`src/rtl/board_io_pkg.sv`:
```
// Shared constants and elaboration helpers for the board I/O conditioner.
// Optional auto-repeat is enabled with the BOARD_IO_REPEAT_EN macro.
package board_io_pkg;

  localparam int unsigned DefaultChannels       = 4;
  localparam int unsigned DefaultSyncStages     = 2;
  localparam int unsigned DefaultDebounceCycles = 16;
  localparam int unsigned DefaultRepeatDelay    = 1024;
  localparam int unsigned DefaultRepeatPeriod   = 256;

  // Counter width able to hold values 0..value-1, never narrower than one bit.
  function automatic int unsigned cnt_width(input int unsigned value);
    return (value <= 1) ? 1 : $clog2(value);
  endfunction

  function automatic bit channels_ok(input int unsigned channels);
    return (channels >= 1) && (channels <= 64);
  endfunction

  function automatic bit channel_params_ok(input int unsigned sync_stages,
                                           input int unsigned repeat_delay,
                                           input int unsigned repeat_period);
    return (sync_stages >= 2) && (repeat_delay >= 1) && (repeat_period >= 1);
  endfunction

endpackage

```
`src/rtl/board_io_channel.sv`:
```
// One conditioned input: inversion, synchroniser, debounce, edge pulses and
// (with BOARD_IO_REPEAT_EN) auto-repeat press pulses.
module board_io_channel
  import board_io_pkg::*;
#(
  parameter int unsigned SYNC_STAGES     = DefaultSyncStages,
  parameter int unsigned DEBOUNCE_CYCLES = DefaultDebounceCycles,
  parameter bit          ACTIVE_LOW      = 1'b1,
  parameter int unsigned REPEAT_DELAY    = DefaultRepeatDelay,
  parameter int unsigned REPEAT_PERIOD   = DefaultRepeatPeriod
) (
  input  logic clock,
  input  logic reset,
  input  logic raw,
  output logic level,
  output logic rise,
  output logic fall,
  output logic press
);

  if (!channel_params_ok(SYNC_STAGES, REPEAT_DELAY, REPEAT_PERIOD)) begin : g_bad_params
    $error("board_io_channel: SYNC_STAGES must be >= 2, REPEAT_* must be >= 1");
  end

  logic                   norm;
  logic                   synced;
  logic [SYNC_STAGES-1:0] sync_q;
  logic                   level_d, level_q;
  logic                   rise_q, fall_q;

  assign norm   = raw ^ ACTIVE_LOW;
  assign synced = sync_q[SYNC_STAGES-1];

  always_ff @(posedge clock) begin
    if (reset) sync_q <= '0;
    else       sync_q <= {sync_q[SYNC_STAGES-2:0], norm};
  end

  if (DEBOUNCE_CYCLES == 0) begin : g_bypass
    assign level_d = synced;
  end else begin : g_debounce
    localparam int unsigned    CntW    = cnt_width(DEBOUNCE_CYCLES + 1);
    localparam logic [CntW-1:0] CntLast = CntW'(DEBOUNCE_CYCLES - 1);
    logic [CntW-1:0] cnt_q;

    // Any sample matching the current level restarts the count from zero.
    always_ff @(posedge clock) begin
      if (reset)                                   cnt_q <= '0;
      else if (synced == level_q || cnt_q == CntLast) cnt_q <= '0;
      else                                         cnt_q <= cnt_q + 1'b1;
    end

    assign level_d = (synced != level_q && cnt_q == CntLast) ? synced : level_q;
  end

  always_ff @(posedge clock) begin
    if (reset) begin
      level_q <= 1'b0;
      rise_q  <= 1'b0;
      fall_q  <= 1'b0;
    end else begin
      level_q <= level_d;
      rise_q  <= level_d & ~level_q;
      fall_q  <= ~level_d & level_q;
    end
  end

  assign level = level_q;
  assign rise  = rise_q;
  assign fall  = fall_q;

`ifdef BOARD_IO_REPEAT_EN
  localparam int unsigned RepMax = (REPEAT_DELAY > REPEAT_PERIOD) ? REPEAT_DELAY : REPEAT_PERIOD;
  localparam int unsigned RepW   = cnt_width(RepMax + 1);
  localparam logic [RepW-1:0] RepDelayLast  = RepW'(REPEAT_DELAY - 1);
  localparam logic [RepW-1:0] RepPeriodLast = RepW'(REPEAT_PERIOD - 1);

  logic [RepW-1:0] rep_q;
  logic            press_q;

  // Down-counter to the next repeat; only runs while the level stays high.
  always_ff @(posedge clock) begin
    if (reset) begin
      rep_q   <= '0;
      press_q <= 1'b0;
    end else begin
      press_q <= 1'b0;
      if (level_d && !level_q) begin
        rep_q   <= RepDelayLast;
        press_q <= 1'b1;
      end else if (!level_d) begin
        rep_q <= '0;
      end else if (rep_q == '0) begin
        rep_q   <= RepPeriodLast;
        press_q <= 1'b1;
      end else begin
        rep_q <= rep_q - 1'b1;
      end
    end
  end

  assign press = press_q;
`else
  assign press = rise_q;
`endif

endmodule

```
`src/rtl/board_io_conditioner.sv`:
```
// Multi-channel button/switch front-end: one board_io_channel per input plus a
// registered any-change flag. Auto-repeat is enabled with BOARD_IO_REPEAT_EN.
module board_io_conditioner
  import board_io_pkg::*;
#(
  parameter int unsigned          CHANNELS        = DefaultChannels,
  parameter int unsigned          SYNC_STAGES     = DefaultSyncStages,
  parameter int unsigned          DEBOUNCE_CYCLES = DefaultDebounceCycles,
  parameter logic [CHANNELS-1:0]  ACTIVE_LOW_MASK = '1,
  parameter int unsigned          REPEAT_DELAY    = DefaultRepeatDelay,
  parameter int unsigned          REPEAT_PERIOD   = DefaultRepeatPeriod
) (
  input  logic                clock,
  input  logic                reset,
  input  logic [CHANNELS-1:0] raw_in,
  output logic [CHANNELS-1:0] level_out,
  output logic [CHANNELS-1:0] rise_pulse,
  output logic [CHANNELS-1:0] fall_pulse,
  output logic [CHANNELS-1:0] press_pulse,
  output logic                any_change
);

  if (!channels_ok(CHANNELS)) begin : g_bad_channels
    $error("board_io_conditioner: CHANNELS must be in 1..64");
  end

  for (genvar i = 0; i < CHANNELS; i++) begin : g_chan
    board_io_channel #(
      .SYNC_STAGES    (SYNC_STAGES),
      .DEBOUNCE_CYCLES(DEBOUNCE_CYCLES),
      .ACTIVE_LOW     (ACTIVE_LOW_MASK[i]),
      .REPEAT_DELAY   (REPEAT_DELAY),
      .REPEAT_PERIOD  (REPEAT_PERIOD)
    ) u_chan (
      .clock(clock),
      .reset(reset),
      .raw  (raw_in[i]),
      .level(level_out[i]),
      .rise (rise_pulse[i]),
      .fall (fall_pulse[i]),
      .press(press_pulse[i])
    );
  end

  always_ff @(posedge clock) begin
    if (reset) any_change <= 1'b0;
    else       any_change <= |(rise_pulse | fall_pulse);
  end

endmodule

```
`config.mk`:
```
export PLATFORM = asap7
export DESIGN_NAME = board_io_conditioner
export DESIGN_NICKNAME = d
export VERILOG_FILES = /design/src/rtl/board_io_pkg.sv /design/src/rtl/board_io_channel.sv /design/src/rtl/board_io_conditioner.sv
export SDC_FILE = /design/constraint.sdc
export NUM_CORES = 1
export LEC_CHECK = 0
export ABC_AREA = 1
export ABC_CLOCK_PERIOD_IN_PS = 530
export BUFFER_PORTS_ARGS = -buffer_cell BUFx2_ASAP7_75t_R
export CORE_ASPECT_RATIO = 1.75
export CORE_MARGIN = 3
export CORE_UTILIZATION = 62
export CORNER = WC
export CTS_CLUSTER_SIZE = 24
export DETAILED_ROUTE_END_ITERATION = 12
export PLACE_DENSITY = 0.83
export SETUP_SLACK_MARGIN = 15.0
export SLEW_MARGIN = 20
export SYNTH_ARGS = -nofsm -noshare
export SYNTH_HDL_FRONTEND = slang
export SYNTH_SLANG_ARGS = --single-unit
```
`constraint.sdc`:
```
# times in ps, capacitances in fF
create_clock -name clock -period 530 [get_ports clock]
set_clock_uncertainty 20 [all_clocks]
set_input_delay 106 -clock clock [delete_from_list [all_inputs] [get_ports clock]]
set_output_delay 106 -clock clock [all_outputs]
set_load 0.5 [all_outputs]
```
======== After elaboration in Yosys (flattened, before gate mapping) ========
Index checks and enable logic that the tools add are counted.
word-level totals
  logic and storage cells ................. 75
  register bits after elaboration ......... 41
operators by class
  bitwise gates (word level) .............. 21
  mux-type cells .......................... 4
  reduce and logical (&&, ||, !) cells .... 13
  equal/unequal tests ..................... 12
  add/subtract/negate cells ............... 4
operators by type and width
  kind                                                                    number
  5-bit by 1-bit adder with 5-bit output (second input constant)          4
  5-bit by 4-bit equality test with 1-bit output (second input constant)  4
  1-bit NOT                                                               12
  1-bit bitwise AND                                                       8
  2-bit OR reduction                                                      4
  1-bit equality test                                                     4
  1-bit logical AND                                                       4
  1-bit logical OR                                                        4
  1-bit two-way mux                                                       4
  1-bit inequality test                                                   4
  4-bit bitwise OR                                                        1
  4-bit OR reduction                                                      1

======== Longest topological paths before layout ========
Gate-level depths: netlist of run 1.
  word-level depth ........................ 5
  mapped depth ............................ 5

======== Cells and area by module ========
A second synthesis of run 1 with hierarchy kept.
second synthesis, totals
  cell total of the unflattened synthesis .. 185
  area total of the unflattened synthesis .. 27.396 µm²
by module, submodules not included
  module                seq. area each (µm²)  cells each  area each (µm²)  times used
  board_io_channel      2.916                 44          6.605            4
  board_io_conditioner  0.292                 9           0.977            1

======== Worst setup path after synthesis of run 1 ========
OpenSTA, ideal clock, no wires.
  path type ............................... register -> register
  start ................................... reg g_chan[2].u_chan.g_debounce.cnt_q[0]
  end ..................................... reg g_chan[2].u_chan.g_debounce.cnt_q[0]
  path slack .............................. 244.7 ps
  period minus slack after synthesis ...... 285.3 ps
  stages on the path, launching flop included .. 5
  setup time .............................. 29.3 ps
  arrival time ............................ 236.0 ps
  data required time ...................... 480.7 ps
  cells stage by stage .................... DFFHQNx1 NOR2x2 AND2x4 NAND2x2 AND3x2
on the way
  longest elaborated chain between the ends .. 3
  elaborated cells on any way between the ends .. 4
  those cells by class .................... add/sub: 1; eq/ne: 1; reduce/logical: 2
RTL lines
  item                                                                            RTL line                text
  start, declared                                                                 board_io_channel.sv:44  logic [CntW-1:0] cnt_q;
  start signal, assigned                                                          board_io_channel.sv:50  else cnt_q <= cnt_q + 1'b1;
  branches (longest 3 deep; another with 5-bit by 1-bit adder with 5-bit output)  n/a
Parallel ways; which one is timed is not known.
A chain may end at the register's enable or synchronous reset.

======== Worst setup path in the final report of run 1 ========
  start ................................... reg g_chan[1].u_chan.level_q
  end ..................................... out level_out[1]
RTL lines
  item                    RTL line                    text
  start, declared         board_io_channel.sv:28      logic level_d, level_q;
  start signal, assigned  board_io_channel.sv:62      level_q <= level_d;
  end, declared           board_io_conditioner.sv:16  output logic [CHANNELS-1:0] level_out,
No word-level cell between the ends.

==> results, run 1 <==
- The run finished with clean final reports.
- The number of search-and-repair iterations in the first detailed-routing pass is 2.
- The most used flip-flop cell after synthesis is DFFHQNx1_ASAP7_75t_R.
- Setup repair after global routing left no endpoint under its margin.
- Input and output buffers added on the ports amount to 22.
- The final critical-path share of the clock period is 0.722.
- After synthesis the netlist holds a flip-flop and latch count of 41.
- The HPWL reported at the end of detailed placement is 308 µm.
- The first global-routing pass estimated 618 µm of wire.
- The number of nets produced by synthesis is 199.
- Sorting the synthesized cells by area gives the leading types as DFFHQNx1_ASAP7_75t_R (44%), NOR2x1_ASAP7_75t_R (8.8%), INVx1_ASAP7_75t_R (4.4%).
- After floorplanning, the core was divided into 31 placement rows.
- In this run the power density over the cells is 3830 nW/µm².
- The die is 14.7 µm tall.
- The effective utilization at floorplan is 0.655.
- The clock passes through at most 2 buffers.
- In the final routing, the length of wire on M2 measures 148 µm.
- Wires add up to 361 µm.
- Post-CTS repair changed the size of 0 cells.
- Relative to the synthesized area, the layout overhead comes to 8.60%.
- Fill cells in the final layout number 194.
- The shortest period the worst path allows is 383 ps.
- The cell count after synthesis came out at 193.
- For this run, the number of Yosys warnings is 1.
- The worst setup path is captured at an output port.
- Summed over all instances, the cell type with the most area after synthesis is DFFHQNx1_ASAP7_75t_R.
- Synthesis instantiated 25 different standard cells from the library.
- The routed wire length on M4 is 35 µm.
- Static timing analysis puts the maximum clock frequency at 2.61 GHz.
- The mean area per synthesized cell is 0.140 µm².
- The worst-margin pin slew is 187 ps.
- The count of antenna diodes in the layout is 0.
- The critical path required time is 404 ps.
- The number of hold buffers added after CTS was 0.
- STA classifies the critical path startpoint as a flip-flop.
- The number of DRC markers in iteration 0 is 32.
- The share of flip-flops with an asynchronous set or reset after synthesis is 0.
- The clock reaches the later pin of the worst-skew pair after 80 ps.
- The worst IR drop on VDD is 1.50 mV.
- The total core area is 41.1 µm².
- Measured against its own limit, the worst slew margin works out to 0.416.
- Entering global routing, the biggest net connects 25 pins.
- The routed length per instance is 1.36 µm.
- After detailed routing, the M3 layer carries 172 µm of wire.
- The final setup violation count is 0.
- The tool flagged a number of max-cap violations equal to 0.
- The floorplan step set the die width to 11.0 µm.
- The biggest fanout along the worst timing path is 3.
- The portion of synthesized cell area occupied by the leading cell type is 0.444.
- The TritonCTS clock tree is built.
- The number of buffers inserted during clock tree synthesis is 5.
- Detailed routing inserted a total of 1,305 vias.
- The overall routing resource usage is 0.0292.
- For the final routed database, the setup TNS stands at 0 ps.
- The worst setup path is of the reg -> out kind.
- The hold violation count in the final report is 0.
- The final-report max-slew violation count is 0.
- The leading cell type by number of instances after synthesis is DFFHQNx1_ASAP7_75t_R.
- The static leakage power is 345 nW.
- The worst min-delay path class is in -> reg.
- The core utilization of the finished layout is 0.711.
- The data arrival time at the worst-slack endpoint is 257 ps.
- The sequential cell area fraction in the yosys report is 0.444.
- The H-tree was split into 2 levels.
- The full die area is 162 µm².
- The number of clock sinks is 41.
- The global-route congestion overflow total is 0.
- The netlist area before placement is 26.9 µm².
- The root buffer cell chosen for the clock tree is BUFx2_ASAP7_75t_R.
- The placer's final routability congestion estimate is 0.458.
- 23 I/O pins were placed.
- By count the netlist is led by DFFHQNx1_ASAP7_75t_R (41), INVx1_ASAP7_75t_R (27), NOR2x1_ASAP7_75t_R (27), BUFx2_ASAP7_75t_R (16), NAND2x1_ASAP7_75t_R (13).
- After clock tree synthesis, the clock-pin slew on the worst setup and hold paths is 55 ps.
- The net count of the finished layout is 208.
- The detail route stage leaves a number of antenna-violating nets equal to 0.
- The share of post-route cells with drive strength above 1 is 0.310.
- The remaining routing DRC violations is 0.
- The detail-routed via count per cell is 4.92.
- The number of global-route vias before repair is 1,425.
- The number of setup buffers added after CTS is 0.
==> layout make-up <==
class / count / area, µm² / area share
Tap cell: 62 / 1.81 / 0.0618
Timing Repair Buffer: 22 / 1.60 / 0.0548
Sequential cell: 41 / 12.0 / 0.409
Clock buffer: 7 / 0.554 / 0.0189
Inverter: 29 / 1.34 / 0.0458
Clock inverter: 1 / 0.0729 / 0.00249
Multi-Input combinational cell: 103 / 11.9 / 0.408
==> critical path, stage by stage (launching register included) <==
cell and delay [ps]:
DFFHQNx1_ASAP7_75t_R 101, INVx1_ASAP7_75t_R 39, BUFx2_ASAP7_75t_R 37
==> placed cells by master (no fill, tap or decap) <==
cell type             count
NOR2x2_ASAP7_75t_R        4
AND2x4_ASAP7_75t_R        3
AND3x2_ASAP7_75t_R        1
NOR3x1_ASAP7_75t_R        7
BUFx2_ASAP7_75t_R        28
NAND2x2_ASAP7_75t_R       5
XOR2x2_ASAP7_75t_R        7
AOI21x1_ASAP7_75t_R       6
BUFx4f_ASAP7_75t_R        1
INVx4_ASAP7_75t_R         1
INVx1_ASAP7_75t_R        27
INVx3_ASAP7_75t_R         2
NAND2x1_ASAP7_75t_R      13
NOR2x1_ASAP7_75t_R       27
AND2x2_ASAP7_75t_R        4
AND4x1_ASAP7_75t_R        2
DFFHQNx1_ASAP7_75t_R     41
AND3x1_ASAP7_75t_R        5
XNOR2x2_ASAP7_75t_R       6
NAND3x1_ASAP7_75t_R       3
OAI21x1_ASAP7_75t_R       4
AO21x1_ASAP7_75t_R        1
NAND3x2_ASAP7_75t_R       1
OR3x1_ASAP7_75t_R         4
==> registers in the layout, indices dropped and copies added (netlist names) <==
signal and cells:
g_chan.u_chan.press 4, g_chan.u_chan.fall 4, g_chan.u_chan.level 4, any_change 1
g_chan.u_chan.g_debounce.cnt_q 20, g_chan.u_chan.sync_q 8
==> metal layers <==
metal,track usage,vias up,part of all wire
M4,0.0203,6,0.097
M1,-,582,-
M2,0.0555,683,0.41
M3,0.0585,34,0.48
M6,0,0,0
M5,0.00819,0,0.014
M7,0,-,0
==> logic make-up after synthesis <==
kind of cell	synth area share
and+or+nand+nor	0.319
xor gates and xnor gates	0.0774
buffers and inverters	0.114
DFF	0.444
AOI/OAI and AO/OA	0.0465
==> metrics by stage <==
stage | cells | hold WS, ps | total power, W | worst slack [ps] | cell area (µm²)
2_1_floorplan | 193 | 51.1 | 0.0000803 | 245 | 26.9
4_1_cts | 265 | 5.75 | 0.000112 | 144 | 29.3
6_report | 265 | 7.13 | 0.000112 | 147 | 29.3
3_5_place_dp | 257 | 52.3 | 0.0000805 | 151 | 28.6
5_1_grt | 265 | 0.903 | 0.000115 | 130 | 29.3
3_3_place_gp | 257 | 52.3 | 0.0000803 | 160 | 28.6
==> final timing paths <==
check | endpoint | cells after the start | startpoint | slack, ps
max reg2reg | g_chan[0].u_chan.g_debounce.cnt_q[3]$_SDFF_PP0_ | 5 | g_chan[0].u_chan.g_debounce.cnt_q[0]$_SDFF_PP0_ | 232
min reg2reg | g_chan[0].u_chan.sync_q[1]$_SDFF_PP0_ | 1 | g_chan[0].u_chan.sync_q[0]$_SDFF_PP0_ | 47
max | level_out[1] | 2 | g_chan[1].u_chan.level$_SDFF_PP0_ | 147
min | g_chan[0].u_chan.sync_q[0]$_SDFF_PP0_ | 2 | raw_in[0] | 7
==> power by group <==
group / total, W / internal (W) / switching (W)
Combinational: 0.00000424 / 0.00000161 / 0.00000240
Clock: 0.0000347 / 0.0000123 / 0.0000224
Sequential: 0.0000731 / 0.0000723 / 0.000000721
No activity file was read; power rests on OpenSTA's default activity.
==> inputs of run 2 (changes only) <==
--- a/config.mk
+++ b/config.mk
@@ -5,16 +5,16 @@
 export SDC_FILE = /design/constraint.sdc
 export NUM_CORES = 1
 export LEC_CHECK = 0
-export ABC_AREA = 1
-export ABC_CLOCK_PERIOD_IN_PS = 530
+export ABC_AREA = 0
+export ABC_CLOCK_PERIOD_IN_PS = 365
 export BUFFER_PORTS_ARGS = -buffer_cell BUFx2_ASAP7_75t_R
 export CORE_ASPECT_RATIO = 1.75
 export CORE_MARGIN = 3
-export CORE_UTILIZATION = 62
+export CORE_UTILIZATION = 56
 export CORNER = WC
 export CTS_CLUSTER_SIZE = 24
 export DETAILED_ROUTE_END_ITERATION = 12
-export PLACE_DENSITY = 0.83
+export PLACE_DENSITY = 0.77
 export SETUP_SLACK_MARGIN = 15.0
 export SLEW_MARGIN = 20
 export SYNTH_ARGS = -nofsm -noshare
==> constraint.sdc (replaced) <==
# times in ps, capacitances in fF
create_clock -name clock -period 365 [get_ports clock]
set_clock_uncertainty 20 [all_clocks]
set_input_delay 73 -clock clock [delete_from_list [all_inputs] [get_ports clock]]
set_output_delay 73 -clock clock [all_outputs]
set_load 0.5 [all_outputs]
==> run 2 against run 1 <==
Register-to-register slack worse by 190 ps; clock power is 37% higher; global-route usage increased by 0.069 points; count of clock-buffer cells in the layout is 1 higher; via count is essentially flat.
==> results, run 2 <==
- The number of search-and-repair iterations in the first detailed-routing pass is 2 (unchanged).
- The post-synthesis register bit count is 41 (unchanged).
- The number of buffers inserted during clock tree synthesis is 5 (unchanged).
- The count of maximum capacitance violations came to 0 (unchanged).
- The largest net degree at the start of global routing was 16 (was 25).
- The overall power is 0.000161 W (was 0.000112 W).
- The total core area is 38.5 µm² (was 41.1 µm²).
- The worst-margin pin slew is 105 ps (was 187 ps).
- The endpoint of the worst hold path is g_chan[0].u_chan.sync_q[0]$_SDFF_PP0_ (unchanged).
- The total number of nets in the final design is 196 (was 208).
- The total routed wire length on the M2 layer is 151 µm (was 148 µm).
- The slowest stage cell on the critical path is DFFHQNx1_ASAP7_75t_R (unchanged).
- The number of clock sinks came to 41 (unchanged).
- The worst reg2reg path depth came to 3 (was 5).
- The headroom to the max-slew limit was 0.673 (was 0.416).
- The worst reg2reg path startpoint is g_chan[1].u_chan.g_debounce.cnt_q[1]$_SDFF_PP0_ (was g_chan[0].u_chan.g_debounce.cnt_q[0]$_SDFF_PP0_).
- The area growth from synthesis to layout was 17.7% (was 8.60%).
- The number of warnings printed during yosys synthesis is 1 (unchanged).
- The number of H-tree levels is 2 (unchanged).
- The effective utilization at floorplan is 0.589 (was 0.655).
- The post-synthesis cell type with the largest combined area is DFFHQNx1_ASAP7_75t_R (unchanged).
- The biggest fanout along the worst timing path is 4 (was 3).
- The final hold slack is 22.2 ps (was 7.13 ps).
- The global-route congestion overflow total is 0 (unchanged).
- The register-to-register setup slack is 43 ps (was 232 ps).
- The shortest period the worst path allows is 335 ps.
- The final setup violation count is 0 (unchanged).
- The TritonCTS clock tree is built (unchanged).
- The HPWL reported at the end of detailed placement is 291 µm (was 308 µm).
- Critical Path, Cell by Cell: INVx1 > BUFx2 (unchanged).
- The worst min-delay path class is in -> reg (unchanged).
- The instance count of the mapped netlist is 161 (was 193).
- The power per cell area is 6030 nW/µm² (was 3830 nW/µm²).
- The I/O pin count is 23 (unchanged).
- The routed wire length on M4 is 40 µm (was 35 µm).
- The netlist area before placement came to 22.7 µm² (was 26.9 µm²).
- The number of port buffers came to 22 (unchanged).
- The hold violation count in the final report was 0 (unchanged).
- The final-report max-slew violation count is 0 (unchanged).
- The start point of the critical path is g_chan[0].u_chan.level$_SDFF_PP0_ (was g_chan[1].u_chan.level$_SDFF_PP0_).
- The worst IR drop on VDD was 3.48 mV (was 1.50 mV).
- The floorplan die width is 10.8 µm (was 11.0 µm).
- The kind of end point of the critical path is an output port (unchanged).
- The maximum number of buffers from clock root to sink is 2 (unchanged).
- The post-detailed-routing wire length was 363 µm (was 361 µm).
- Top area cells in the synthesized netlist: DFFHQNx1_ASAP7_75t_R (53%), AND3x1_ASAP7_75t_R (7.7%), BUFx2_ASAP7_75t_R (6.1%) (was DFFHQNx1_ASAP7_75t_R (44%), NOR2x1_ASAP7_75t_R (8.8%), INVx1_ASAP7_75t_R (4.4%)).
- The mean area per synthesized cell was 0.141 µm² (was 0.140 µm²).
- The share of post-route cells with drive strength above 1 is 0.393 (was 0.310).
- The static leakage power came to 336 nW (was 345 nW).
- The detail-routed via count per cell is 5.20 (was 4.92).
- The overall routing resource usage is 0.0299 (was 0.0292).
- The number of nets produced by synthesis is 167 (was 199).
- The wire length of the first global-routing pass is 599 µm (was 618 µm).
- The number of global-route vias before repair is 1,278 (was 1,425).
- The register with the most flip-flops is g_chan.u_chan.g_debounce.cnt_q (unchanged).
- The critical path required time came to 272 ps (was 404 ps).
- The full die area is 156 µm² (was 162 µm²).
- The kind of launch point of the worst setup path is a flip-flop (unchanged).
- The core utilization of the finished layout was 0.693 (was 0.711).
- Timing would allow up to 2.99 GHz.
- Top Registers: g_chan.u_chan.g_debounce.cnt_q (20), g_chan.u_chan.sync_q (8) (unchanged).
- Most frequent cells in the layout: BUFx2_ASAP7_75t_R (48), DFFHQNx1_ASAP7_75t_R (41), INVx1_ASAP7_75t_R (22) (was DFFHQNx1_ASAP7_75t_R (41), BUFx2_ASAP7_75t_R (28), INVx1_ASAP7_75t_R (27), NOR2x1_ASAP7_75t_R (27), NAND2x1_ASAP7_75t_R (13)).
- The routed length per instance came to 1.45 µm (was 1.36 µm).
- The data arrival time at the worst-slack endpoint came to 242 ps (was 257 ps).
- The sequential cell area fraction in the yosys report is 0.527 (was 0.444).
- The final critical-path share of the clock period is 0.918.
- The number of standard-cell rows in the floorplan is 30 (was 31).
- The root buffer cell is BUFx2_ASAP7_75t_R (unchanged).
- The clock insertion delay at the later pin of the skew report is 78 ps (was 80 ps).
- The worst hold path depth is 4 (was 2).
- The number of DRC markers in iteration 0 is 35 (was 32).
- Status: finished, final reports clean (unchanged).
- The main flop type after synthesis is DFFHQNx1_ASAP7_75t_R (unchanged).
- The uppermost metal layer occupied by signal nets is M5 (unchanged).
- The number of distinct standard cells referenced by the synthesized netlist came to 15 (was 25).
- The worst slack at placement is 51.1 ps (was 151 ps).
- The start point of the worst min-delay path is raw_in[0] (unchanged).
- The number of flip-flops under the largest register name is 20 (unchanged).
- The post-CTS clock slew at the launch and capture registers of the worst setup and hold paths was 53 ps (was 55 ps).
- RSZ-0062 raised after global routing: no (unchanged).
- The slack of the critical path was 30.0 ps (was 147 ps).
- The peak per-stage delay on the critical path is 104 ps (was 101 ps).
- The destination of the worst register-to-register timing path is g_chan[1].u_chan.press$_SDFF_PP0_ (was g_chan[0].u_chan.g_debounce.cnt_q[3]$_SDFF_PP0_).
- The remaining routing DRC violations is 0 (unchanged).
- The total negative slack for setup checks was 0 ps (unchanged).
- The placer's final routability congestion estimate was 0.462 (was 0.458).
- The height of the die was 14.4 µm (was 14.7 µm).
- The M3 layer wire length in the routed design is 165 µm (was 172 µm).
- The via count is 1,306 (was 1,305).
- Commonest cells in the synthesized netlist: DFFHQNx1_ASAP7_75t_R (41), INVx1_ASAP7_75t_R (22), AND3x1_ASAP7_75t_R (20), BUFx2_ASAP7_75t_R (19), NOR2x1_ASAP7_75t_R (12) (was DFFHQNx1_ASAP7_75t_R (41), INVx1_ASAP7_75t_R (27), NOR2x1_ASAP7_75t_R (27), BUFx2_ASAP7_75t_R (16), NAND2x1_ASAP7_75t_R (13)).
- The share of flip-flops with an asynchronous set or reset after synthesis was 0 (unchanged).
- The count of antenna diodes in the layout is 0 (unchanged).
- The leading cell type by number of instances after synthesis is DFFHQNx1_ASAP7_75t_R (unchanged).
- The most frequent standard cell in the layout excluding fill and tap cells was BUFx2_ASAP7_75t_R (was DFFHQNx1_ASAP7_75t_R).
- The portion of synthesized cell area occupied by the leading cell type is 0.527 (was 0.444).
- The count of nets left with antenna violations after detail routing is 0 (unchanged).
- The count of fill cells added during filler insertion was 200 (was 194).
- The critical setup path kind is reg -> out (unchanged).
[run 2: changes by cell type after synthesis, moves of 6 or more]
cell,delta
NAND2x1_ASAP7_75t_R,-9
AND4x2_ASAP7_75t_R,+8
NOR3x1_ASAP7_75t_R,-7
NOR2x1_ASAP7_75t_R,-15
AOI21x1_ASAP7_75t_R,-6
AND3x1_ASAP7_75t_R,+15
XNOR2x2_ASAP7_75t_R,-6
[run 2: cell families after synthesis]
kind of cell,after synthesis,share of synthesized area
flops,41,0.527
compound gates,13,0.0740
simple gates,58,0.239
xor+xnor,8,0.0566
buf+inv,41,0.104
[run 2: how the worst max path moves through the flow]
stage / endpoint / slack, ps / cells past startpoint
floorplan: g_chan[3].u_chan.press$_SDFF_PP0_ / 57 / 3
global placement: g_chan[3].u_chan.fall$_SDFF_PP0_ / 56 / 3
detailed placement: g_chan[0].u_chan.fall$_SDFF_PP0_ / 51 / 3
CTS: level_out[1] / 24 / 2
global route: level_out[3] / 15 / 2
finish: level_out[0] / 30 / 2
[run 2: layout make-up]
class,instances,area (µm²),share of cell area
Sequential cell,41,12.0,0.448
Tap cell,60,1.75,0.0656
Inverter,22,0.962,0.0361
Clock buffer,8,0.583,0.0219
Timing Repair Buffer,41,3.06,0.115
Multi-Input combinational cell,79,8.37,0.314
[run 2: power breakdown]
group | internal [W] | switching (W) | leakage (nW)
clock | 0.0000171 | 0.0000305 | 7.54
combinational | 0.00000371 | 0.00000342 | 224
sequential | 0.000105 | 0.000000947 | 105
total | 0.000126 | 0.0000349 | 336
[run 2: layer usage]
metal | vias to the layer above | GRT usage
M7 | - | 0
M6 | 0 | 0
M5 | 0 | 0.00909
M4 | 7 | 0.0220
M3 | 44 | 0.0562
M2 | 687 | 0.0597
M1 | 568 | -
[run 2: what timing repair did]
item / 4_1_cts / 5_1_grt
setup buffers: 0 / 5
endpoints found under the hold margin: 4 / 3
hold buffers: 5 / 3
setup endpoints to repair: 0 / 3
resized for setup: 0 / 0
[run 2: critical path: cells and delay by family (launching register included)]
kind	cells	cell delay, ps
buffers and inverters	2	60
flip-flops	1	104
[run 2: per-stage QoR]
stage	instance area, µm²	std cells
after detailed placement	25.2	230
after global placement	25.2	230
after CTS	26.1	243
after global routing	26.7	251
final	26.7	251
after floorplan	22.7	161
==> inputs of run 3 (changes only) <==
--- a/config.mk
+++ b/config.mk
@@ -10,11 +10,11 @@
 export BUFFER_PORTS_ARGS = -buffer_cell BUFx2_ASAP7_75t_R
 export CORE_ASPECT_RATIO = 1.75
 export CORE_MARGIN = 3
-export CORE_UTILIZATION = 56
+export CORE_UTILIZATION = 40
 export CORNER = WC
 export CTS_CLUSTER_SIZE = 24
 export DETAILED_ROUTE_END_ITERATION = 12
-export PLACE_DENSITY = 0.77
+export PLACE_DENSITY = 0.58
 export SETUP_SLACK_MARGIN = 15.0
 export SLEW_MARGIN = 20
 export SYNTH_ARGS = -nofsm -noshare
==> constraint.sdc (replaced) <==
# times in ps, capacitances in fF
create_clock -name clock -period 365 [get_ports clock]
set_clock_uncertainty 20 [all_clocks]
set_input_delay 73 -clock clock [delete_from_list [all_inputs] [get_ports clock]]
set_output_delay 73 -clock clock [all_outputs]
set_load 1 [all_outputs]
==> run 3 against run 2 <==
Sequential power is essentially flat; critical path depth is the same; total power grew 9.5%; core utilization shrank 18 points; fmax shrank 0.51%; final area grew 2.3%; cell count grew 4.8%; first-iteration DRC count shrank 34%; global-route usage shrank 0.46 points; critical endpoint unchanged; wire length grew 1.9%; non-clock buffer count grew 2; register-to-register slack lost 10 ps; largest cell class unchanged.
==> results, run 3 (synthesized netlist as in run 2, its figures left out) <==
- The maximum number of buffers from clock root to sink is 2 (unchanged).
- The count of nets left with antenna violations after detail routing was 0 (unchanged).
- The hold violation count in the final report came to 0 (unchanged).
- The floorplan die width is 11.7 µm (was 10.8 µm).
- The biggest fanout along the worst timing path is 4 (unchanged).
- The kind of launch point of the worst setup path is a flip-flop (unchanged).
- The data arrival time at the worst-slack endpoint is 244 ps (was 242 ps).
- The clock insertion delay at the later pin of the skew report came to 80 ps (was 78 ps).
- The HPWL reported at the end of detailed placement is 289 µm (was 291 µm).
- The peak per-stage delay on the critical path is 102 ps (was 104 ps).
- The total of cells resized after clock tree synthesis came to 0 (unchanged).
- The via count was 1,336 (was 1,306).
- The headroom to the max-slew limit was 0.680 (was 0.673).
- The share of post-route cells with drive strength above 1 is 0.399 (was 0.393).
- The kind of end point of the critical path is an output port (unchanged).
- The number of search-and-repair iterations in the first detailed-routing pass is 4 (was 2).
- The overall routing resource usage is 0.0253 (was 0.0299).
- The count of fill cells added during filler insertion is 262 (was 200).
- The worst-margin pin slew is 102 ps (was 105 ps).
- The kind of cell with the highest combined delay on the critical path is flip-flops (unchanged).
- The wire length of the first global-routing pass is 607 µm (was 599 µm).
- The count of antenna diodes in the layout came to 0 (unchanged).
- The fmax is 2.97 GHz (was 2.99 GHz).
- The final hold slack is 23.8 ps (was 22.2 ps).
- The final setup violation count is 0 (unchanged).
- The total number of nets in the final design is 198 (was 196).
- The global-route congestion overflow total is 0 (unchanged).
- The number of standard-cell rows in the floorplan came to 35 (was 30).
- The root buffer cell is BUFx2_ASAP7_75t_R (unchanged).
- Status: finished, final reports clean (unchanged).
- The post-detailed-routing wire length is 370 µm (was 363 µm).
- The routed length per instance is 1.41 µm (was 1.45 µm).
- The count of maximum capacitance violations was 0 (unchanged).
- The critical path required time is 272 ps (about the same).
- Critical Path, Cell by Cell: INVx1 > BUFx2 (unchanged).
- The number of global-route vias before repair is 1,310 (was 1,278).
- The height of the die is 16.0 µm (was 14.4 µm).
- The total negative slack for setup checks was 0 ps (unchanged).
- The combined area of the multi-input logic cells was 8.37 µm² (unchanged).
- The post-CTS clock slew at the launch and capture registers of the worst setup and hold paths came to 52 ps (was 53 ps).
- The static leakage power came to 343 nW (was 336 nW).
- The slowest stage cell on the critical path is DFFHQNx1_ASAP7_75t_R (unchanged).
- The final critical-path share of the clock period is 0.922 (was 0.918).
- Top Registers: g_chan.u_chan.g_debounce.cnt_q (20), g_chan.u_chan.sync_q (8) (unchanged).
- The worst min-delay path class is in -> reg (unchanged).
- The register with the most flip-flops is g_chan.u_chan.g_debounce.cnt_q (unchanged).
- The number of clock sinks is 41 (unchanged).
- The power per cell area is 6450 nW/µm² (was 6030 nW/µm²).
- The total core area came to 53.1 µm² (was 38.5 µm²).
- The overall power is 0.000176 W (was 0.000161 W).
- The number of flip-flops under the largest register name was 20 (unchanged).
- The full die area came to 187 µm² (was 156 µm²).
- The sum of buffers and inverters on the critical path came to 2 (unchanged).
- The critical setup path kind is reg -> out (unchanged).
- The most frequent standard cell in the layout excluding fill and tap cells is BUFx2_ASAP7_75t_R (unchanged).
- The number of buffers inserted during clock tree synthesis is 5 (unchanged).
- The number of port buffers was 22 (unchanged).
- The worst IR drop on VDD is 3.27 mV (was 3.48 mV).
- The remaining routing DRC violations is 0 (unchanged).
- The shortest period the worst path allows was 337 ps (was 335 ps).
- The I/O pin count came to 23 (unchanged).
- The detail-routed via count per cell is 5.08 (was 5.20).
- RSZ-0062 raised after global routing: yes (was no).
- The area growth from synthesis to layout is 20.4% (was 17.7%).
- The number of H-tree levels is 2 (unchanged).
- The placer's final routability congestion estimate is 0.457 (was 0.462).
- Most frequent cells in the layout: BUFx2_ASAP7_75t_R (49), DFFHQNx1_ASAP7_75t_R (41), INVx1_ASAP7_75t_R (22) (was BUFx2_ASAP7_75t_R (48), DFFHQNx1_ASAP7_75t_R (41), INVx1_ASAP7_75t_R (22)).
- The largest net degree at the start of global routing is 13 (was 16).
- The number of DRC markers in iteration 0 is 23 (was 35).
- The combined flip-flop and latch cell area came to 12.0 µm² (unchanged).
- The effective utilization at floorplan is 0.427 (was 0.589).
- The final-report max-slew violation count was 0 (unchanged).
- The TritonCTS clock tree is built (unchanged).
run 3: changes by cell type in the layout (fill, tap and decap cells not counted), sizes merged:
cell	previous run	this run
BUF	49	51
run 3: final cells by class:
cell class,instances,area share
tap,70,0.0747
multi-input combinational,79,0.306
timing repair buffer,43,0.115
sequential,41,0.438
clock buffer,8,0.0310
inverter,22,0.0352
run 3: stage by stage:
stage,setup slack [ps],instances,area (µm²),utilization
6_report,28.3,263,27.3,0.515
5_1_grt,13.1,263,27.3,0.515
4_1_cts,17.2,258,26.9,0.508
3_5_place_dp,52.8,241,25.4,0.479
3_3_place_gp,56.8,241,25.4,0.479
2_1_floorplan,57.0,161,22.7,-
run 3: what timing repair did:
action	4_1_cts	5_1_grt
endpoints found under the hold margin	4	0
setup buffers	1	5
hold buffers	8	0
pin swaps	0	0
endpoints found under the setup margin	1	3
gates cloned	0	0
run 3: per-layer routing:
metal / GRT usage / vias to the layer above / wire length (µm)
M1: - / 572 / -
M2: 0.0513 / 712 / 153
M3: 0.0447 / 40 / 162
M4: 0.0190 / 8 / 47
M5: 0.00968 / 2 / 7
M6: 0 / 2 / 0
M7: 0 / - / 0
run 3: tightest hold or removal path: stages:
cell                delay [ps]
BUFx2_ASAP7_75t_R           19
BUFx2_ASAP7_75t_R           23
BUFx2_ASAP7_75t_R           23
NOR2x1_ASAP7_75t_R          12
run 3: path summary, 6_finish.rpt:
kind                                              start                                         endpoint  slack (ps)  cells past startpoint
setup / recovery      g_chan[0].u_chan.level$_SDFF_PP0_                                     level_out[0]          28                      2
hold / removal                                raw_in[0]            g_chan[0].u_chan.sync_q[0]$_SDFF_PP0_          24                      4
setup reg to reg      g_chan[3].u_chan.level$_SDFF_PP0_  g_chan[3].u_chan.g_debounce.cnt_q[2]$_SDFF_PP0_          33                      5
hold reg to reg   g_chan[2].u_chan.sync_q[0]$_SDFF_PP0_            g_chan[2].u_chan.sync_q[1]$_SDFF_PP0_          52                      1
run 3: power breakdown:
part	internal, W	total (W)	switching (W)
clock network	0.0000310	0.0000629	0.0000319
logic	0.00000364	0.00000736	0.00000349
registers	0.000105	0.000106	0.000000923
